The PDK used here is IHP SG13G2 with a modified .lib file: the timing, capacitance and power values were changed, while the .lef, .gds and wire RC files are unchanged. All results below are for the modified .lib, and differ from what the original PDK gives.

**config.mk**
```make
export PLATFORM = ihp-sg13g2
export DESIGN_NAME = af_stream_ctrl
export DESIGN_NICKNAME = d
export VERILOG_FILES = /design/src/rtl/af_stream_ctrl.sv
export SDC_FILE = /design/constraint.sdc
export NUM_CORES = 1
export LEC_CHECK = 0
export BUFFER_PORTS_ARGS = -buffer_cell sg13g2_buf_2
export CAP_MARGIN = 20
export CORE_ASPECT_RATIO = 0.9
export CORE_MARGIN = 22
export CORE_UTILIZATION = 50
export DETAILED_ROUTE_END_ITERATION = 8
export GPL_TIMING_DRIVEN = 0
export LIB_FILES = /design/modified/sg13g2_stdcell_typ_1p20V_25C.lib
export PLACE_DENSITY = 0.74
export SLEW_MARGIN = 40
export SYNTH_ARGS = -nofsm -noshare
export SYNTH_HDL_FRONTEND = slang
export SYNTH_SLANG_ARGS = --single-unit
```
**constraint.sdc**
```tcl
create_clock -name clk -period 1.9 [get_ports clk]
set_clock_uncertainty 0.1 [all_clocks]
set_input_delay 0.38 -clock clk [delete_from_list [all_inputs] [get_ports clk]]
set_output_delay 0.38 -clock clk [all_outputs]
set_load 0.02 [all_outputs]
```
**src/rtl/af_stream_ctrl.sv**
```systemverilog
// af_stream_ctrl: ready/valid front end and in-order output buffer for the
// cordic activation unit. The cordic pipeline cannot stall, so work is only
// issued when the output FIFO is guaranteed to have room for its result.
module af_stream_ctrl #(
    parameter int unsigned LAT   = 24,
    parameter int unsigned DEPTH = 32,
    parameter int unsigned CW    = 6
) (
    input  logic          clk,
    input  logic          rst,
    input  logic          in_valid,
    output logic          in_ready,
    input  logic [15:0]   in_data,
    input  logic          in_sig,
    input  logic          in_relu,
    input  logic          cfg_simd,
    input  logic          cfg_shift_mode,
    output logic [15:0]   af_in,
    output logic          af_sig_or_tan,
    output logic          af_relu_or_cordic,
    output logic          af_simd_sel,
    output logic          af_shift_mode,
    input  logic [15:0]   af_out_data,
    output logic          out_valid,
    input  logic          out_ready,
    output logic [15:0]   out_data,
    output logic [CW-1:0] out_count,
    output logic          busy
);

    localparam int unsigned PW = $clog2(DEPTH);
    localparam int unsigned SW = CW + 1;

    logic [LAT-1:0] vld_q, vld_d;
    logic [CW-1:0]  inflight_q, inflight_d;
    logic [CW-1:0]  count_q, count_d;
    logic [PW-1:0]  wr_ptr_q, wr_ptr_d;
    logic [PW-1:0]  rd_ptr_q, rd_ptr_d;
    logic           sig_q, sig_d;
    logic           simd_q, simd_d;
    logic           shift_q, shift_d;
    logic [15:0]    mem_q [DEPTH];
    logic [15:0]    mem_d [DEPTH];

    logic mode_match_c;
    logic credit_ok_c;
    logic accept_c;
    logic relu_acc_c;
    logic cordic_acc_c;
    logic tag_exit_c;
    logic wr_en_c;
    logic pop_c;

    // Issue gating: credit against registered occupancy, and mode changes or relu only on an empty pipe
    always_comb begin
        mode_match_c = ({in_sig, cfg_simd, cfg_shift_mode} == {sig_q, simd_q, shift_q});
        credit_ok_c  = (SW'(count_q) + SW'(inflight_q)) < SW'(DEPTH);
        in_ready     = rst & credit_ok_c & ((inflight_q == '0) | (~in_relu & mode_match_c));
        accept_c     = in_valid & in_ready;
        relu_acc_c   = accept_c & in_relu;
        cordic_acc_c = accept_c & ~in_relu;
        tag_exit_c   = vld_q[LAT-1];
        wr_en_c      = tag_exit_c | relu_acc_c;
        pop_c        = out_valid & out_ready;
    end

    // Next state: valid delay line, in-flight count, FIFO storage/pointers, mode registers
    always_comb begin
        vld_d      = {vld_q[LAT-2:0], cordic_acc_c};
        inflight_d = inflight_q;
        count_d    = count_q;
        wr_ptr_d   = wr_ptr_q;
        rd_ptr_d   = rd_ptr_q;
        sig_d      = sig_q;
        simd_d     = simd_q;
        shift_d    = shift_q;
        mem_d      = mem_q;

        if (cordic_acc_c && !tag_exit_c) begin
            inflight_d = inflight_q + CW'(1);
        end else if (!cordic_acc_c && tag_exit_c) begin
            inflight_d = inflight_q - CW'(1);
        end

        if (wr_en_c) begin
            mem_d[wr_ptr_q] = af_out_data;
            wr_ptr_d = (wr_ptr_q == PW'(DEPTH - 1)) ? '0 : wr_ptr_q + PW'(1);
        end

        if (pop_c) begin
            rd_ptr_d = (rd_ptr_q == PW'(DEPTH - 1)) ? '0 : rd_ptr_q + PW'(1);
        end

        case ({wr_en_c, pop_c})
            2'b10:   count_d = count_q + CW'(1);
            2'b01:   count_d = count_q - CW'(1);
            default: count_d = count_q;
        endcase

        if (accept_c) begin
            sig_d   = in_sig;
            simd_d  = cfg_simd;
            shift_d = cfg_shift_mode;
        end
    end

    // Control state; reset drops everything in flight or buffered
    always_ff @(posedge clk) begin
        if (!rst) begin
            vld_q      <= '0;
            inflight_q <= '0;
            count_q    <= '0;
            wr_ptr_q   <= '0;
            rd_ptr_q   <= '0;
            sig_q      <= 1'b0;
            simd_q     <= 1'b0;
            shift_q    <= 1'b0;
        end else begin
            vld_q      <= vld_d;
            inflight_q <= inflight_d;
            count_q    <= count_d;
            wr_ptr_q   <= wr_ptr_d;
            rd_ptr_q   <= rd_ptr_d;
            sig_q      <= sig_d;
            simd_q     <= simd_d;
            shift_q    <= shift_d;
        end
    end

    // FIFO storage; contents are only meaningful behind the occupancy count
    always_ff @(posedge clk) begin
        mem_q <= mem_d;
    end

    assign af_in             = in_data;
    assign af_relu_or_cordic = relu_acc_c;
    assign af_sig_or_tan     = sig_q;
    assign af_simd_sel       = simd_q;
    assign af_shift_mode     = shift_q;
    assign out_valid         = (count_q != '0);
    assign out_data          = mem_q[rd_ptr_q];
    assign out_count         = count_q;
    assign busy              = (inflight_q != '0) | out_valid;

    // Conditions the issue rules make unreachable
    a_no_relu_tag_collision: assert property (@(posedge clk) disable iff (!rst)
        !(relu_acc_c && tag_exit_c));
    a_no_overflow: assert property (@(posedge clk) disable iff (!rst)
        !(wr_en_c && !pop_c && (count_q == CW'(DEPTH))));
    a_inflight_range: assert property (@(posedge clk) disable iff (!rst)
        inflight_q <= CW'(LAT));

endmodule
```
**ihp-sg13g2_excerpts/config.mk**
```make
# From ihp-sg13g2/config.mk (excerpt)
# The design's config.mk overrides what is set with ?=.
export DONT_USE_CELLS += \
sg13g2_lgcp_1 \
sg13g2_sighold \
sg13g2_slgcp_1 \
sg13g2_dfrbp_2
export IO_PLACER_V ?= Metal2
export IO_PLACER_H ?= Metal3
export MIN_ROUTING_LAYER    ?= Metal2
export MAX_ROUTING_LAYER    ?= Metal5
```
**ihp-sg13g2_excerpts/tech.lef**
```lef
# From ihp-sg13g2/lef/sg13g2_tech.lef (excerpt)
LAYER Metal2
  TYPE ROUTING ;
  DIRECTION VERTICAL ;
  PITCH 0.48 ;
  WIDTH 0.20 ;
END Metal2
LAYER Metal3
  TYPE ROUTING ;
  DIRECTION HORIZONTAL ;
  PITCH 0.42 ;
  WIDTH 0.20 ;
END Metal3
LAYER Metal4
  TYPE ROUTING ;
  DIRECTION VERTICAL ;
  PITCH 0.48 ;
  WIDTH 0.20 ;
END Metal4
LAYER Metal5
  TYPE ROUTING ;
  DIRECTION HORIZONTAL ;
  PITCH 0.42 ;
  WIDTH 0.20 ;
END Metal5
# From ihp-sg13g2/lef/sg13g2_stdcell.lef (excerpt)
SITE CoreSite
  CLASS CORE ;
  SIZE 0.48 BY 3.78 ;
END CoreSite
```
**ihp-sg13g2_excerpts/setRC.tcl**
```tcl
# From ihp-sg13g2/setRC.tcl (excerpt)
# Resistance in kohm and capacitance in pF, per um of wire. Final timing uses extracted values instead.
set_layer_rc -layer Metal2 -resistance 2.53519E-03 -capacitance 1.69121E-04
set_layer_rc -layer Metal3 -resistance 1.54329E-03 -capacitance 1.82832E-04
set_layer_rc -layer Metal4 -resistance 6.31424E-04 -capacitance 1.66454E-04
set_layer_rc -layer Metal5 -resistance 6.84051E-04 -capacitance 8.57431E-05
set_wire_rc -signal -resistance 2.07259E-03 -capacitance 1.73072E-04
set_wire_rc -clock -resistance 2.48603E-03 -capacitance 1.44812E-04
```
**ihp-sg13g2_excerpts/modified/cells.lib**
```liberty
/* Modified .lib (not the original IHP SG13G2 values) */
/* Excerpt of the modified library that the flow read. Cells: for some kinds of gate, the type with
   the most total area after synthesis of run 1. Some cells of the worst setup path after layout of
   run 1 are included. Delay tables are given for some arcs of that path, cut to the rows and
   columns near its slews and loads. Where several tables fit an arc's edges, the slowest sets its
   delay; tables that set no delay on this path are left out. Further tables are examples, with
   their first few index points only. Everything else is left out. */
/* /design/modified/sg13g2_stdcell_typ_1p20V_25C.lib (modified) */
library (sg13g2_stdcell_typ_1p20V_25C) {
  delay_model : table_lookup;
  capacitive_load_unit (1,pf);
  leakage_power_unit : "1pW";
  time_unit : "1ns";
  voltage_unit : "1V";
  nom_voltage : 1.2;
  power_lut_template (POWER_7x7ds1) {
    variable_1 : input_transition_time;
    variable_2 : total_output_net_capacitance;
  }
  lu_table_template (TIMING_DELAY_7x7ds1) {
    variable_1 : input_net_transition;
    variable_2 : total_output_net_capacitance;
  }
  power_lut_template (passive_POWER_7x1ds1) {
    variable_1 : input_transition_time;
  }
  cell (sg13g2_a21o_2) {
    area : 14.5152;
    pin (X) {
      direction : "output";
      function : "((A1*A2)+B1)";
      timing () {
        related_pin : "A2";
        timing_sense : positive_unate;
        timing_type : combinational;
        when : "!B1";
        cell_rise (TIMING_DELAY_7x7ds1) {
          index_1 ("0.0186, 0.0966");
          index_2 ("0.001, 0.0468, 0.078");
          values ( \
            "0.063953, 0.118865, 0.1502", \
            "0.0881508, 0.143488, 0.174826" \
          );
        }
      }
    }
    pin (A1) {
      direction : "input";
      capacitance : 0.00347848;
      rise_capacitance : 0.00343757;
      fall_capacitance : 0.0035194;
    }
    pin (A2) {
      direction : "input";
      capacitance : 0.00347086;
      rise_capacitance : 0.00350334;
      fall_capacitance : 0.00343837;
    }
    pin (B1) {
      direction : "input";
      capacitance : 0.00329824;
      rise_capacitance : 0.00335432;
      fall_capacitance : 0.00324215;
    }
  }
  cell (sg13g2_a21oi_1) {
    area : 9.072;
    cell_leakage_power : 72.1205;
    pin (Y) {
      direction : "output";
      function : "!((A1*A2)+B1)";
    }
    pin (A1) {
      direction : "input";
      capacitance : 0.0036167;
      rise_capacitance : 0.0035831;
      fall_capacitance : 0.0036503;
    }
    pin (A2) {
      direction : "input";
      capacitance : 0.00365939;
      rise_capacitance : 0.00371498;
      fall_capacitance : 0.00360379;
    }
    pin (B1) {
      direction : "input";
      capacitance : 0.00345395;
      rise_capacitance : 0.00353856;
      fall_capacitance : 0.00336935;
    }
  }
  cell (sg13g2_and2_1) {
    area : 9.072;
    cell_leakage_power : 61.9245;
    pin (X) {
      direction : "output";
      function : "(A*B)";
    }
    pin (A) {
      direction : "input";
      capacitance : 0.00302565;
      rise_capacitance : 0.0030278;
      fall_capacitance : 0.00302348;
    }
    pin (B) {
      direction : "input";
      capacitance : 0.00301798;
      rise_capacitance : 0.0030815;
      fall_capacitance : 0.00295446;
    }
  }
  cell (sg13g2_and3_2) {
    area : 12.7008;
    pin (X) {
      direction : "output";
      function : "(A*B*C)";
      timing () {
        related_pin : "C";
        timing_sense : positive_unate;
        timing_type : combinational;
        cell_rise (TIMING_DELAY_7x7ds1) {
          index_1 ("0.0186, 0.0966");
          index_2 ("0.001, 0.0468, 0.078");
          values ( \
            "0.128761, 0.220339, 0.266879", \
            "0.159684, 0.251547, 0.298461" \
          );
        }
      }
    }
    pin (A) {
      direction : "input";
      capacitance : 0.00303981;
      rise_capacitance : 0.00303537;
      fall_capacitance : 0.00304425;
    }
    pin (B) {
      direction : "input";
      capacitance : 0.00300351;
      rise_capacitance : 0.00305929;
      fall_capacitance : 0.00294774;
    }
    pin (C) {
      direction : "input";
      capacitance : 0.00300813;
      rise_capacitance : 0.00307729;
      fall_capacitance : 0.00293897;
    }
  }
  cell (sg13g2_buf_1) {
    area : 7.2576;
    cell_leakage_power : 55.1585;
    pin (X) {
      direction : "output";
      function : "A";
      internal_power () {
        related_pin : "A";
        rise_power (POWER_7x7ds1) {
          index_1 ("0.0186, 0.0966, 0.174");
          index_2 ("0.001, 0.0234, 0.039");
          values ( \
            "0.00640015, 0.00685935, 0.00684756", \
            "0.00609622, 0.0064726, 0.00655862", \
            "0.00613876, 0.00641488, 0.00642453" \
          );
        }
      }
    }
    pin (A) {
      direction : "input";
      capacitance : 0.00248973;
      rise_capacitance : 0.002522;
      fall_capacitance : 0.00245746;
    }
  }
  cell (sg13g2_buf_8) {
    area : 23.5872;
    pin (X) {
      direction : "output";
      function : "A";
      timing () {
        related_pin : "A";
        timing_sense : positive_unate;
        timing_type : combinational;
        cell_rise (TIMING_DELAY_7x7ds1) {
          index_1 ("0.0186, 0.0966");
          index_2 ("0.001, 0.1872, 0.312");
          values ( \
            "0.0474898, 0.109404, 0.146691", \
            "0.0796267, 0.142541, 0.179701" \
          );
        }
      }
    }
    pin (A) {
      direction : "input";
      capacitance : 0.00942236;
      rise_capacitance : 0.00957974;
      fall_capacitance : 0.00926499;
    }
  }
  cell (sg13g2_dfrbpq_1) {
    area : 48.9888;
    cell_leakage_power : 199.101;
    pin (Q) {
      direction : "output";
      function : "IQ";
      timing () {
        related_pin : "CLK";
        timing_sense : non_unate;
        timing_type : rising_edge;
        cell_fall (TIMING_DELAY_7x7ds1) {
          index_1 ("0.0186, 0.0966");
          index_2 ("0.001, 0.0234");
          values ( \
            "0.101828, 0.138018", \
            "0.12665, 0.162923" \
          );
        }
      }
    }
    pin (CLK) {
      direction : "input";
      capacitance : 0.0026312;
      rise_capacitance : 0.00282088;
      fall_capacitance : 0.00240989;
      internal_power () {
        rise_power (passive_POWER_7x1ds1) {
          index_1 ("0.0186, 0.0966, 0.174");
          values ( \
            "0.00673855, 0.0065029, 0.00651901" \
          );
        }
      }
    }
    pin (D) {
      direction : "input";
      capacitance : 0.00134864;
      rise_capacitance : 0.00133905;
      fall_capacitance : 0.00135823;
    }
    pin (RESET_B) {
      direction : "input";
      capacitance : 0.00483233;
      rise_capacitance : 0.00484176;
      fall_capacitance : 0.00482446;
    }
    ff (IQ,IQN) {
      clear : "RESET_B'";
      clocked_on : "CLK";
      next_state : "D";
    }
  }
  cell (sg13g2_inv_1) {
    area : 5.4432;
    cell_leakage_power : 30.8716;
    pin (Y) {
      direction : "output";
      function : "!(A)";
      timing () {
        related_pin : "A";
        timing_sense : negative_unate;
        timing_type : combinational;
        cell_rise (TIMING_DELAY_7x7ds1) {
          index_1 ("0.0186, 0.0966, 0.174");
          index_2 ("0.001, 0.0234, 0.039");
          values ( \
            "0.0176856, 0.0730113, 0.110198", \
            "0.0342567, 0.109546, 0.148214", \
            "0.042535, 0.138486, 0.181664" \
          );
        }
      }
    }
    pin (A) {
      direction : "input";
      capacitance : 0.00266673;
      rise_capacitance : 0.00271486;
      fall_capacitance : 0.00261861;
    }
  }
  cell (sg13g2_mux2_1) {
    area : 18.144;
    cell_leakage_power : 152.73;
    pin (X) {
      direction : "output";
      function : "(!S*A0)+(S*A1)";
      timing () {
        related_pin : "S";
        timing_sense : negative_unate;
        timing_type : combinational;
        when : "(A0 * !A1)";
        cell_fall (TIMING_DELAY_7x7ds1) {
          index_1 ("0.0966, 0.174");
          index_2 ("0.001, 0.0234");
          values ( \
            "0.118674, 0.164218", \
            "0.133354, 0.178816" \
          );
        }
      }
      internal_power () {
        related_pin : "S";
        rise_power (POWER_7x7ds1) {
          index_1 ("0.0186, 0.0966, 0.174");
          index_2 ("0.001, 0.0234, 0.039");
          values ( \
            "0.00698911, 0.00728217, 0.00730335", \
            "0.00691878, 0.00719698, 0.00724195", \
            "0.00689476, 0.00711844, 0.00716587" \
          );
        }
      }
    }
    pin (A0) {
      direction : "input";
      capacitance : 0.0030308;
      rise_capacitance : 0.00307708;
      fall_capacitance : 0.00298451;
    }
    pin (A1) {
      direction : "input";
      capacitance : 0.00314422;
      rise_capacitance : 0.00319032;
      fall_capacitance : 0.00309813;
    }
    pin (S) {
      direction : "input";
      capacitance : 0.00550484;
      rise_capacitance : 0.00555528;
      fall_capacitance : 0.00545439;
    }
  }
  cell (sg13g2_nand2_1) {
    area : 7.2576;
    cell_leakage_power : 33.3107;
    pin (Y) {
      direction : "output";
      function : "!(A*B)";
      timing () {
        related_pin : "A";
        timing_sense : negative_unate;
        timing_type : combinational;
        cell_rise (TIMING_DELAY_7x7ds1) {
          index_1 ("0.0186, 0.0966, 0.174");
          index_2 ("0.001, 0.0234");
          values ( \
            "0.0145395, 0.0555906", \
            "0.0279716, 0.0828883", \
            "0.0346748, 0.104517" \
          );
        }
      }
    }
    pin (A) {
      direction : "input";
      capacitance : 0.00236646;
      rise_capacitance : 0.00240066;
      fall_capacitance : 0.00233226;
    }
    pin (B) {
      direction : "input";
      capacitance : 0.00244206;
      rise_capacitance : 0.00253874;
      fall_capacitance : 0.00234536;
    }
  }
  cell (sg13g2_nor2_1) {
    area : 7.2576;
    cell_leakage_power : 61.3634;
    pin (Y) {
      direction : "output";
      function : "!(A+B)";
    }
    pin (A) {
      direction : "input";
      capacitance : 0.00301027;
      rise_capacitance : 0.00298206;
      fall_capacitance : 0.00303849;
    }
    pin (B) {
      direction : "input";
      capacitance : 0.00288987;
      rise_capacitance : 0.00296284;
      fall_capacitance : 0.00281689;
    }
  }
  cell (sg13g2_nor3_2) {
    area : 16.3296;
    pin (Y) {
      direction : "output";
      function : "!(A+B+C)";
      timing () {
        related_pin : "C";
        timing_sense : negative_unate;
        timing_type : combinational;
        cell_rise (TIMING_DELAY_7x7ds1) {
          index_1 ("0.0966, 0.174");
          index_2 ("0.001, 0.0468");
          values ( \
            "0.0500597, 0.203644", \
            "0.0603296, 0.225683" \
          );
        }
      }
    }
    pin (A) {
      direction : "input";
      capacitance : 0.00570209;
      rise_capacitance : 0.00563697;
      fall_capacitance : 0.00576722;
    }
    pin (B) {
      direction : "input";
      capacitance : 0.00569428;
      rise_capacitance : 0.00569265;
      fall_capacitance : 0.00569591;
    }
    pin (C) {
      direction : "input";
      capacitance : 0.00551613;
      rise_capacitance : 0.00568572;
      fall_capacitance : 0.00534653;
    }
  }
  cell (sg13g2_o21ai_1) {
    area : 9.072;
    cell_leakage_power : 88.648;
    pin (Y) {
      direction : "output";
      function : "!((A1+A2)*B1)";
      timing () {
        related_pin : "A1";
        timing_sense : negative_unate;
        timing_type : combinational;
        cell_rise (TIMING_DELAY_7x7ds1) {
          index_1 ("0.0186, 0.0966, 0.174");
          index_2 ("0.001, 0.0234, 0.039");
          values ( \
            "0.0407733, 0.136412, 0.2019", \
            "0.0581625, 0.15618, 0.22184", \
            "0.0694692, 0.173097, 0.238997" \
          );
        }
      }
    }
    pin (A1) {
      direction : "input";
      capacitance : 0.00337155;
      rise_capacitance : 0.00346418;
      fall_capacitance : 0.00327892;
    }
    pin (A2) {
      direction : "input";
      capacitance : 0.0033406;
      rise_capacitance : 0.00352754;
      fall_capacitance : 0.00315366;
    }
    pin (B1) {
      direction : "input";
      capacitance : 0.00320963;
      rise_capacitance : 0.00329962;
      fall_capacitance : 0.00311964;
    }
  }
  cell (sg13g2_or2_1) {
    area : 9.072;
    cell_leakage_power : 47.1069;
    pin (X) {
      direction : "output";
      function : "(A+B)";
      timing () {
        related_pin : "A";
        timing_sense : positive_unate;
        timing_type : combinational;
        cell_rise (TIMING_DELAY_7x7ds1) {
          index_1 ("0.0186, 0.0966");
          index_2 ("0.001, 0.0234, 0.039");
          values ( \
            "0.052421, 0.113777, 0.15417", \
            "0.0869833, 0.148826, 0.189268" \
          );
        }
      }
    }
    pin (A) {
      direction : "input";
      capacitance : 0.00212313;
      rise_capacitance : 0.002115;
      fall_capacitance : 0.00213124;
    }
    pin (B) {
      direction : "input";
      capacitance : 0.00197552;
      rise_capacitance : 0.00202011;
      fall_capacitance : 0.00193093;
    }
  }
  cell (sg13g2_tiehi) {
    area : 7.2576;
    cell_leakage_power : 34.8397;
    pin (L_HI) {
      direction : "output";
      function : "1";
    }
  }
  cell (sg13g2_xnor2_1) {
    area : 14.5152;
    cell_leakage_power : 105.174;
    pin (Y) {
      direction : "output";
      function : "!(A^B)";
      timing () {
        related_pin : "A";
        timing_sense : non_unate;
        timing_type : combinational;
        cell_rise (TIMING_DELAY_7x7ds1) {
          index_1 ("0.0186, 0.0966, 0.174");
          index_2 ("0.001, 0.0234, 0.039");
          values ( \
            "0.0571159, 0.195736, 0.290164", \
            "0.0860347, 0.229512, 0.324323", \
            "0.104, 0.258685, 0.354315" \
          );
        }
      }
    }
    pin (A) {
      direction : "input";
      capacitance : 0.00460987;
      rise_capacitance : 0.00463708;
      fall_capacitance : 0.00458265;
    }
    pin (B) {
      direction : "input";
      capacitance : 0.00417241;
      rise_capacitance : 0.00418988;
      fall_capacitance : 0.00415495;
    }
  }
}
```
# results with the modified .lib
## The excerpt's cells in the synthesized netlist of run 1

Instances and area:

| cell | number | area of all instances (um^2) |
|---|---|---|
| dfrbpq_1 | 561 | 27482.7 |
| mux2_1 | 541 | 9815.9 |
| buf_1 | 134 | 972.5 |
| buf_8 | 20 | 471.7 |
| nand2_1 | 37 | 268.5 |
| nor2_1 | 37 | 268.5 |
| and2_1 | 29 | 263.1 |
| xnor2_1 | 11 | 159.7 |
| a21oi_1 | 8 | 72.6 |
| inv_1 | 10 | 54.4 |
| and3_2 | 3 | 38.1 |
| or2_1 | 4 | 36.3 |
| nor3_2 | 2 | 32.7 |
| o21ai_1 | 2 | 18.1 |
| a21o_2 | 1 | 14.5 |
| tiehi | 1 | 7.3 |
| types not in the excerpt (21) | 285 | 7691.2 |
| all cells | 1686 | 47667.9 |

## Cell delays on the worst setup path of the routed design of run 1

Loads are pin plus wire capacitance. Wire resistance can move a delay away from a plain table lookup.

| launch | value |
|---|---|
| path type | register to register |
| clock arrival at the launching flip-flop | 0.2812 ns |

Arc by arc:

| cell | arc | edge in and out | input wire delay (ns) | slew at the input (ns) | load capacitance (pF) | cell delay (ns) |
|---|---|---|---|---|---|---|
| dfrbpq_1 | CLK to Q | rise to fall | 0.0000 | 0.0202 | 0.0052 | 0.1090 |
| buf_4 | A to X | fall to fall | 0.0001 | 0.0168 | 0.0080 | 0.0565 |
| buf_1 | A to X | fall to fall | 0.0001 | 0.0180 | 0.0357 | 0.1145 |
| nor3_2 | C to Y | fall to rise | 0.0004 | 0.0983 | 0.0094 | 0.0784 |
| and3_2 | C to X | rise to rise | 0.0001 | 0.0737 | 0.0148 | 0.1782 |
| a21o_2 | A2 to X | rise to rise | 0.0002 | 0.0574 | 0.0235 | 0.1029 |
| buf_16 | A to X | rise to rise | 0.0004 | 0.0448 | 0.0154 | 0.0607 |
| buf_2 | A to X | rise to rise | 0.0002 | 0.0162 | 0.0484 | 0.1080 |
| and3_2 | C to X | rise to rise | 0.0003 | 0.0895 | 0.0103 | 0.1754 |
| buf_8 | A to X | rise to rise | 0.0001 | 0.0490 | 0.0535 | 0.0772 |
| and3_2 | C to X | rise to rise | 0.0014 | 0.0336 | 0.0119 | 0.1565 |
| buf_8 | A to X | rise to rise | 0.0001 | 0.0521 | 0.0775 | 0.0855 |
| buf_16 | A to X | rise to rise | 0.0034 | 0.0440 | 0.0342 | 0.0634 |
| buf_2 | A to X | rise to rise | 0.0003 | 0.0198 | 0.0721 | 0.1364 |
| mux2_1 | S to X | rise to fall | 0.0020 | 0.1301 | 0.0036 | 0.1302 |

| at the end point | value |
|---|---|
| data arrival time | 1.9230 ns |
| required time | 2.0060 ns |
| setup slack | 0.0830 ns |

# results with the modified .lib
==> impl_metrics.yaml, run 1 <==
run_status:
  outcome: "complete, but fails checks"
  violations: "max-fanout violations"
detailed_routing:
  wirelength_mm: 88.4
  drc_errors: 0
  drt-initial-drc-count: 741
  vias: 15000
  viasPerCell: 5.96
  first_pass_iters: 4
  wl_per_cell_um: 35.1
  detail-route-antenna-nets: 0
synth:
  synth_top_area_frac: 0.577
  ys_seq_elements: 561
  yosysWarnings: 1
  yosys.area.top_type: "dfrbpq_1"
  ys.flop_type: "dfrbpq_1"
  synth_area_um2: 47700
  avgSynthCellArea_um2: 28.3
  synth_area_leaders: "dfrbpq_1 (58%), mux2_1 (21%), mux4_1 (13%), buf_1 (2.0%), buf_4 (1.4%)"
  synth_cell_types: 37
  syn_inst: 1686
  seq_area_frac_synth: 0.577
worst_setup_path:
  r2r_setup_slack_ns: 0.08
  cp.buffers_inverters: 8
  end_kind: "flip-flop"
  worstPathCellList: "buf_4 > buf_1 > nor3_2 > and3_2 > a21o_2 > buf_16 > buf_2 > and3_2 > buf_8 > and3_2 > buf_8 > buf_16 > buf_2 > mux2_1"
  cp_common_cell: "and3_2"
  crit_path_max_incr_delay_ns: 0.18
  cp_max_fo: 8
  crit_required_ns: 2.01
  cpMaxStageDelayCell: "and3_2"
  r2r_cells: 14
  cp.arrival_ns: 1.92
  cp.depth: 14
  path_delay_family: "buffers and inverters"
  startpoint_type: "flip-flop"
  crit_type: "flip-flop to flip-flop"
sta:
  final-max-slew-violation-count: 0
  drv_fanout: 1
  fin_crit_sh: 0.956
  fin_crit_ns: 1.82
  worst_slack_ns: 0.0830
  rsz0062_at_grt: "true"
  max_freq_mhz: 550
  final-setup-viol-count: 0
  finalHoldViolCount: 0
  relSlewSlack: 0.885
  whs_ns: 0.0930
  tightest_slew_ns: 0.287
worst_hold_path:
  hold_path_class: "flip-flop to flip-flop"
  hold_path_depth: 1
cts:
  numCtsBuffers: 88
  clk_pin_slew_ns: 0.02
  postCtsHoldBufs: 0
  clk_path_buf_depth: 3
  cts_tree: "done"
  insertion_delay_ns: 0.28
  clock-sinks: 561
  root_buffer: "buf_16"
  cts_htree_levels: 4
layout:
  fillers: 4222
  final_common_cell: "tiehi"
  antennaDiodeCount: 0
  drive_gt1_frac: 0.120
  area_growth_pct: 22.3
  finalNonFillerCells: 2522
  final_nets: 2553
  final_cell_mix: "tiehi (561), dfrbpq_1 (559), mux2_1 (538), buf_1 (206), mux4_1 (160)"
  post-route-util: 0.616
die:
  start_util: 0.504
  die_area_um2: 124000
  die_x_um: 369
  taps: 0
  rows: 77
  dieHeight_um: 337
  ios: 85
  core_area_um2: 94600
grt:
  overflow: 0
  grt_pass1_wl_mm: 131
  antenna_found_initial: 0
  grt_usage: 0.0931
  grt_max_degree: 17
  first_global_vias: 16700
flow_run:
  maxCapViolations: 0
placement:
  place_congestion: 0.485
  hpwl_mm: 71.2
  place.port_buffers: 50
  pre_cts_slack_ns: -0.516
  place_inst: 2418
pwr:
  cellLeakagePower_nw: 1570
  vdd_ir_drop_max_uv: 8370
  powerDensity_nw_per_um2: 440
## sequential cells by signal (all words and copies together), names as in the netlist
signal	flops
af_shift_mode	1
af_sig_or_tan	1
af_simd_sel	1
inflight_q	6
mem_q	512
out_count	6
rd_ptr_q	5
vld_q	24
wr_ptr_q	5
## final timing paths
path / endpoint / start
worst min-delay path: vld_q[4] / vld_q[3]
worst max register to register: mem_q[408] / inflight_q[1]
worst max-delay path: mem_q[408] / inflight_q[1]
worst min register to register: vld_q[4] / vld_q[3]
## area by class of cell
type	count	area, um^2	share of cell area
Sequential cell	561	27500	0.472
Multi-Input combinational cell	896	17800	0.305
Clock buffer	98	4450	0.0763
Tie cell	561	4070	0.0699
Buffer	215	2520	0.0432
Timing Repair Buffer	180	1920	0.0329
Inverter	10	56.2	0.000965
Clock inverter	1	5.44	0.0000934
## routing by layer
layer   wire, um  share of wire  GRT usage
Metal2     49300           0.56      0.234
Metal3     38100           0.43      0.147
Metal4      1010          0.011   0.000654
Metal5        15        0.00017          0
## synthesized netlist by cell type (9+ instances only)
master    count
dfrbpq_1    561
nand2_1      37
buf_2        15
buf_1       134
nor2_1       37
mux2_1      541
nor3_1        9
mux4_1      160
buf_8        20
inv_1        10
and2_1       29
buf_4        47
xnor2_1      11
## cell families (layout without fill, tap and decap cells)
kind of cell    count (synthesis)  count (layout)  synth area share
simple gates                  160             160            0.0296
compound gates                 18              18           0.00419
flops                         561             561             0.577
mux                           701             701             0.334
buf+inv                       228             504            0.0505
xor+xnor                       17              17           0.00518
other cells                     1             561          0.000152
## worst reg2reg max path, stage delays in order (launching register included)
cell and delay (ns):
dfrbpq_1 0.11, buf_4 0.06, buf_1 0.11, nor3_2 0.08, and3_2 0.18, a21o_2 0.10, buf_16 0.06, buf_2 0.11
and3_2 0.18, buf_8 0.08, and3_2 0.16, buf_8 0.09, buf_16 0.07, buf_2 0.14, mux2_1 0.13
## power breakdown
part           switching [mW]  internal [mW]
clock                    3.67           8.39
combinational            1.56           1.92
sequential             0.0972           9.98
## metrics by stage
| stage | area [um^2] | TNS (ns) | total power, mW |
|---|---|---|---|
| finish | 58300 | 0 | 25.6 |
| global route | 58300 | -0.0161 | 26.3 |
| CTS | 57900 | 0 | 25.5 |
| detailed placement | 53100 | -19.38 | 13.3 |
| global placement | 52200 | -0.0131 | 13.1 |
| floorplan | 51700 | 0 | 12.3 |
## repair_timing
action	4_1_cts	5_1_grt
setup buffers	0	7
pin swaps	0	0
setup endpoints to repair	32	144
gates resized for setup	98	33
Note: power is estimated with default switching activity, not from simulation.
==> run 2, diff against run 1 <==
--- a/config.mk
+++ b/config.mk
@@ -5,7 +5,7 @@
 export SDC_FILE = /design/constraint.sdc
 export NUM_CORES = 1
 export LEC_CHECK = 0
-export BUFFER_PORTS_ARGS = -buffer_cell sg13g2_buf_2
+export BUFFER_PORTS_ARGS = -buffer_cell sg13g2_buf_4
 export CAP_MARGIN = 20
 export CORE_ASPECT_RATIO = 0.9
 export CORE_MARGIN = 22
==> constraint.sdc (replaced) <==
create_clock -name clk -period 1.79 [get_ports clk]
set_clock_uncertainty 0.1 [all_clocks]
set_input_delay 0.358 -clock clk [delete_from_list [all_inputs] [get_ports clk]]
set_output_delay 0.358 -clock clk [all_outputs]
set_load 0.02 [all_outputs]
# results with the modified .lib
==> run 2 against run 1 <==
The run still ends with max-fanout violations unresolved; via count down 1.2%; combinational power up 11%; flip-flop and latch count unchanged; worst hold slack about the same; non-clock buffer count up 1; global-route usage about the same; worst setup slack worse by 0.050 ns; clock power up 6%; largest power group unchanged.
==> impl_metrics.yaml, run 2 (same netlist as run 1, synthesis figures left out) <==
run_status:
  outcome: "complete, but fails checks"
  violations: "max-fanout violations"
cts:
  clk_path_buf_depth: 3
  root_buffer: "buf_16"
  numCtsBuffers: 88
  cts_htree_levels: 4
  insertion_delay_ns: 0.28
  clk_pin_slew_ns: 0.02
  clock-sinks: 561
  cts_tree: "done"
sta:
  relSlewSlack: 0.888
  fin_crit_ns: 1.76
  final-max-slew-violation-count: 0
  rsz0062_at_grt: "true"
  finalHoldViolCount: 0
  fin_crit_sh: 0.982
  fin_setup_tns_ns: 0
  tightest_slew_ns: 0.280
  drv_fanout: 1
  whs_ns: 0.0926
  final-setup-viol-count: 0
  max_freq_mhz: 569
detailed_routing:
  first_pass_iters: 5
  detail-route-antenna-nets: 0
  wl_per_cell_um: 35.0
  drt-initial-drc-count: 708
  vias: 14900
  wirelength_mm: 88.4
  viasPerCell: 5.89
  drc_errors: 0
pwr:
  p_total_mw: 27.3
  powerDensity_nw_per_um2: 466
  vdd_ir_drop_max_uv: 11300
  cellLeakagePower_nw: 1560
layout:
  final_cell_mix: "tiehi (561), dfrbpq_1 (559), mux2_1 (535), buf_1 (198), mux4_1 (160)"
  final_common_cell: "tiehi"
  multi_input_area_um2: 17800
  antennaDiodeCount: 0
  final_nets: 2554
  top_regs: "mem_q (512), vld_q (24)"
  area_growth_pct: 23.2
  final_cell_area_um2: 58700
  regMostFlops: "mem_q"
  largest_reg_flops: 512
  register_area_um2: 27500
  fillers: 4184
  drive_gt1_frac: 0.125
  post-route-util: 0.621
die:
  start_util: 0.504
  taps: 0
  dieHeight_um: 337
  core_area_um2: 94600
  die_x_um: 369
  rows: 77
  ios: 85
  die_area_um2: 124000
grt:
  grt_pass1_wl_mm: 131
  first_global_vias: 16600
  overflow: 0
  grt_usage: 0.0929
  grt_max_degree: 17
  antenna_found_initial: 0
worst_setup_path:
  crit_required_ns: 1.33
  cp.arrival_ns: 1.30
  startpoint_type: "flip-flop"
  end_kind: "primary output"
  crit_type: "flip-flop to primary output"
  cp_max_fo: 8
placement:
  place_congestion: 0.485
  place.port_buffers: 50
  dpl_cell_area_um2: 53300
  hpwl_mm: 71.1
worst_hold_path:
  hold_path_class: "flip-flop to flip-flop"
flow_run:
  maxCapViolations: 0
==> run 2: changes by cell type in the layout (fill, tap and decap cells not counted), sizes merged <==
| cell | delta |
|---|---|
| buf | +1 |
==> run 2: path summary, 6_finish.rpt <==
check                     start  slack, ns           to  cells after the start
setup / recovery    rd_ptr_q[1]       0.03  out_data[6]                      7
hold / removal        vld_q[14]       0.09    vld_q[15]                      1
setup reg to reg  inflight_q[1]       0.08   mem_q[411]                     14
hold reg to reg       vld_q[14]       0.09    vld_q[15]                      1
==> run 2: area by class of cell <==
cell class,instances,area share
buffer,215,0.0430
clock buffer,98,0.0757
clock inverter,1,0.0000927
inverter,10,0.000958
multi-input combinational,896,0.303
sequential,561,0.468
tie,561,0.0694
timing repair buffer,181,0.0398
==> run 2: critical path: stages, from the launching register on <==
cell	delay, ns
dfrbpq_2	0.17
buf_4	0.13
buf_1	0.13
buf_8	0.11
mux4_1	0.10
mux4_1	0.16
mux2_2	0.13
buf_4	0.08
==> run 2: through the flow <==
| stage | cells | setup WS [ns] |
|---|---|---|
| floorplan | 2246 | 0.207 |
| global placement | 2296 | -0.0864 |
| detailed placement | 2418 | -0.586 |
| CTS | 2521 | -0.0470 |
| global route | 2523 | -0.0921 |
| finish | 2523 | 0.0328 |
==> run 2: layer usage <==
layer	track usage	routed length [um]
Metal5	0	45
Metal4	0.000654	787
Metal3	0.146	38400
Metal2	0.234	49200
==> run 2: report_power, final <==
part	internal, mW	switching (mW)	total, mW
Sequential	10.6	0.105	10.7
Combinational	2.20	1.68	3.88
Clock	8.90	3.86	12.8
Total	21.7	5.65	27.3
==> run 2: what timing repair did <==
action                                 in CTS  in global routing
setup endpoints to repair                 128                141
hold buffers                                0                  0
setup buffers                               7                  1
gates resized for setup                   129                 20
endpoints found under the hold margin       0                  0
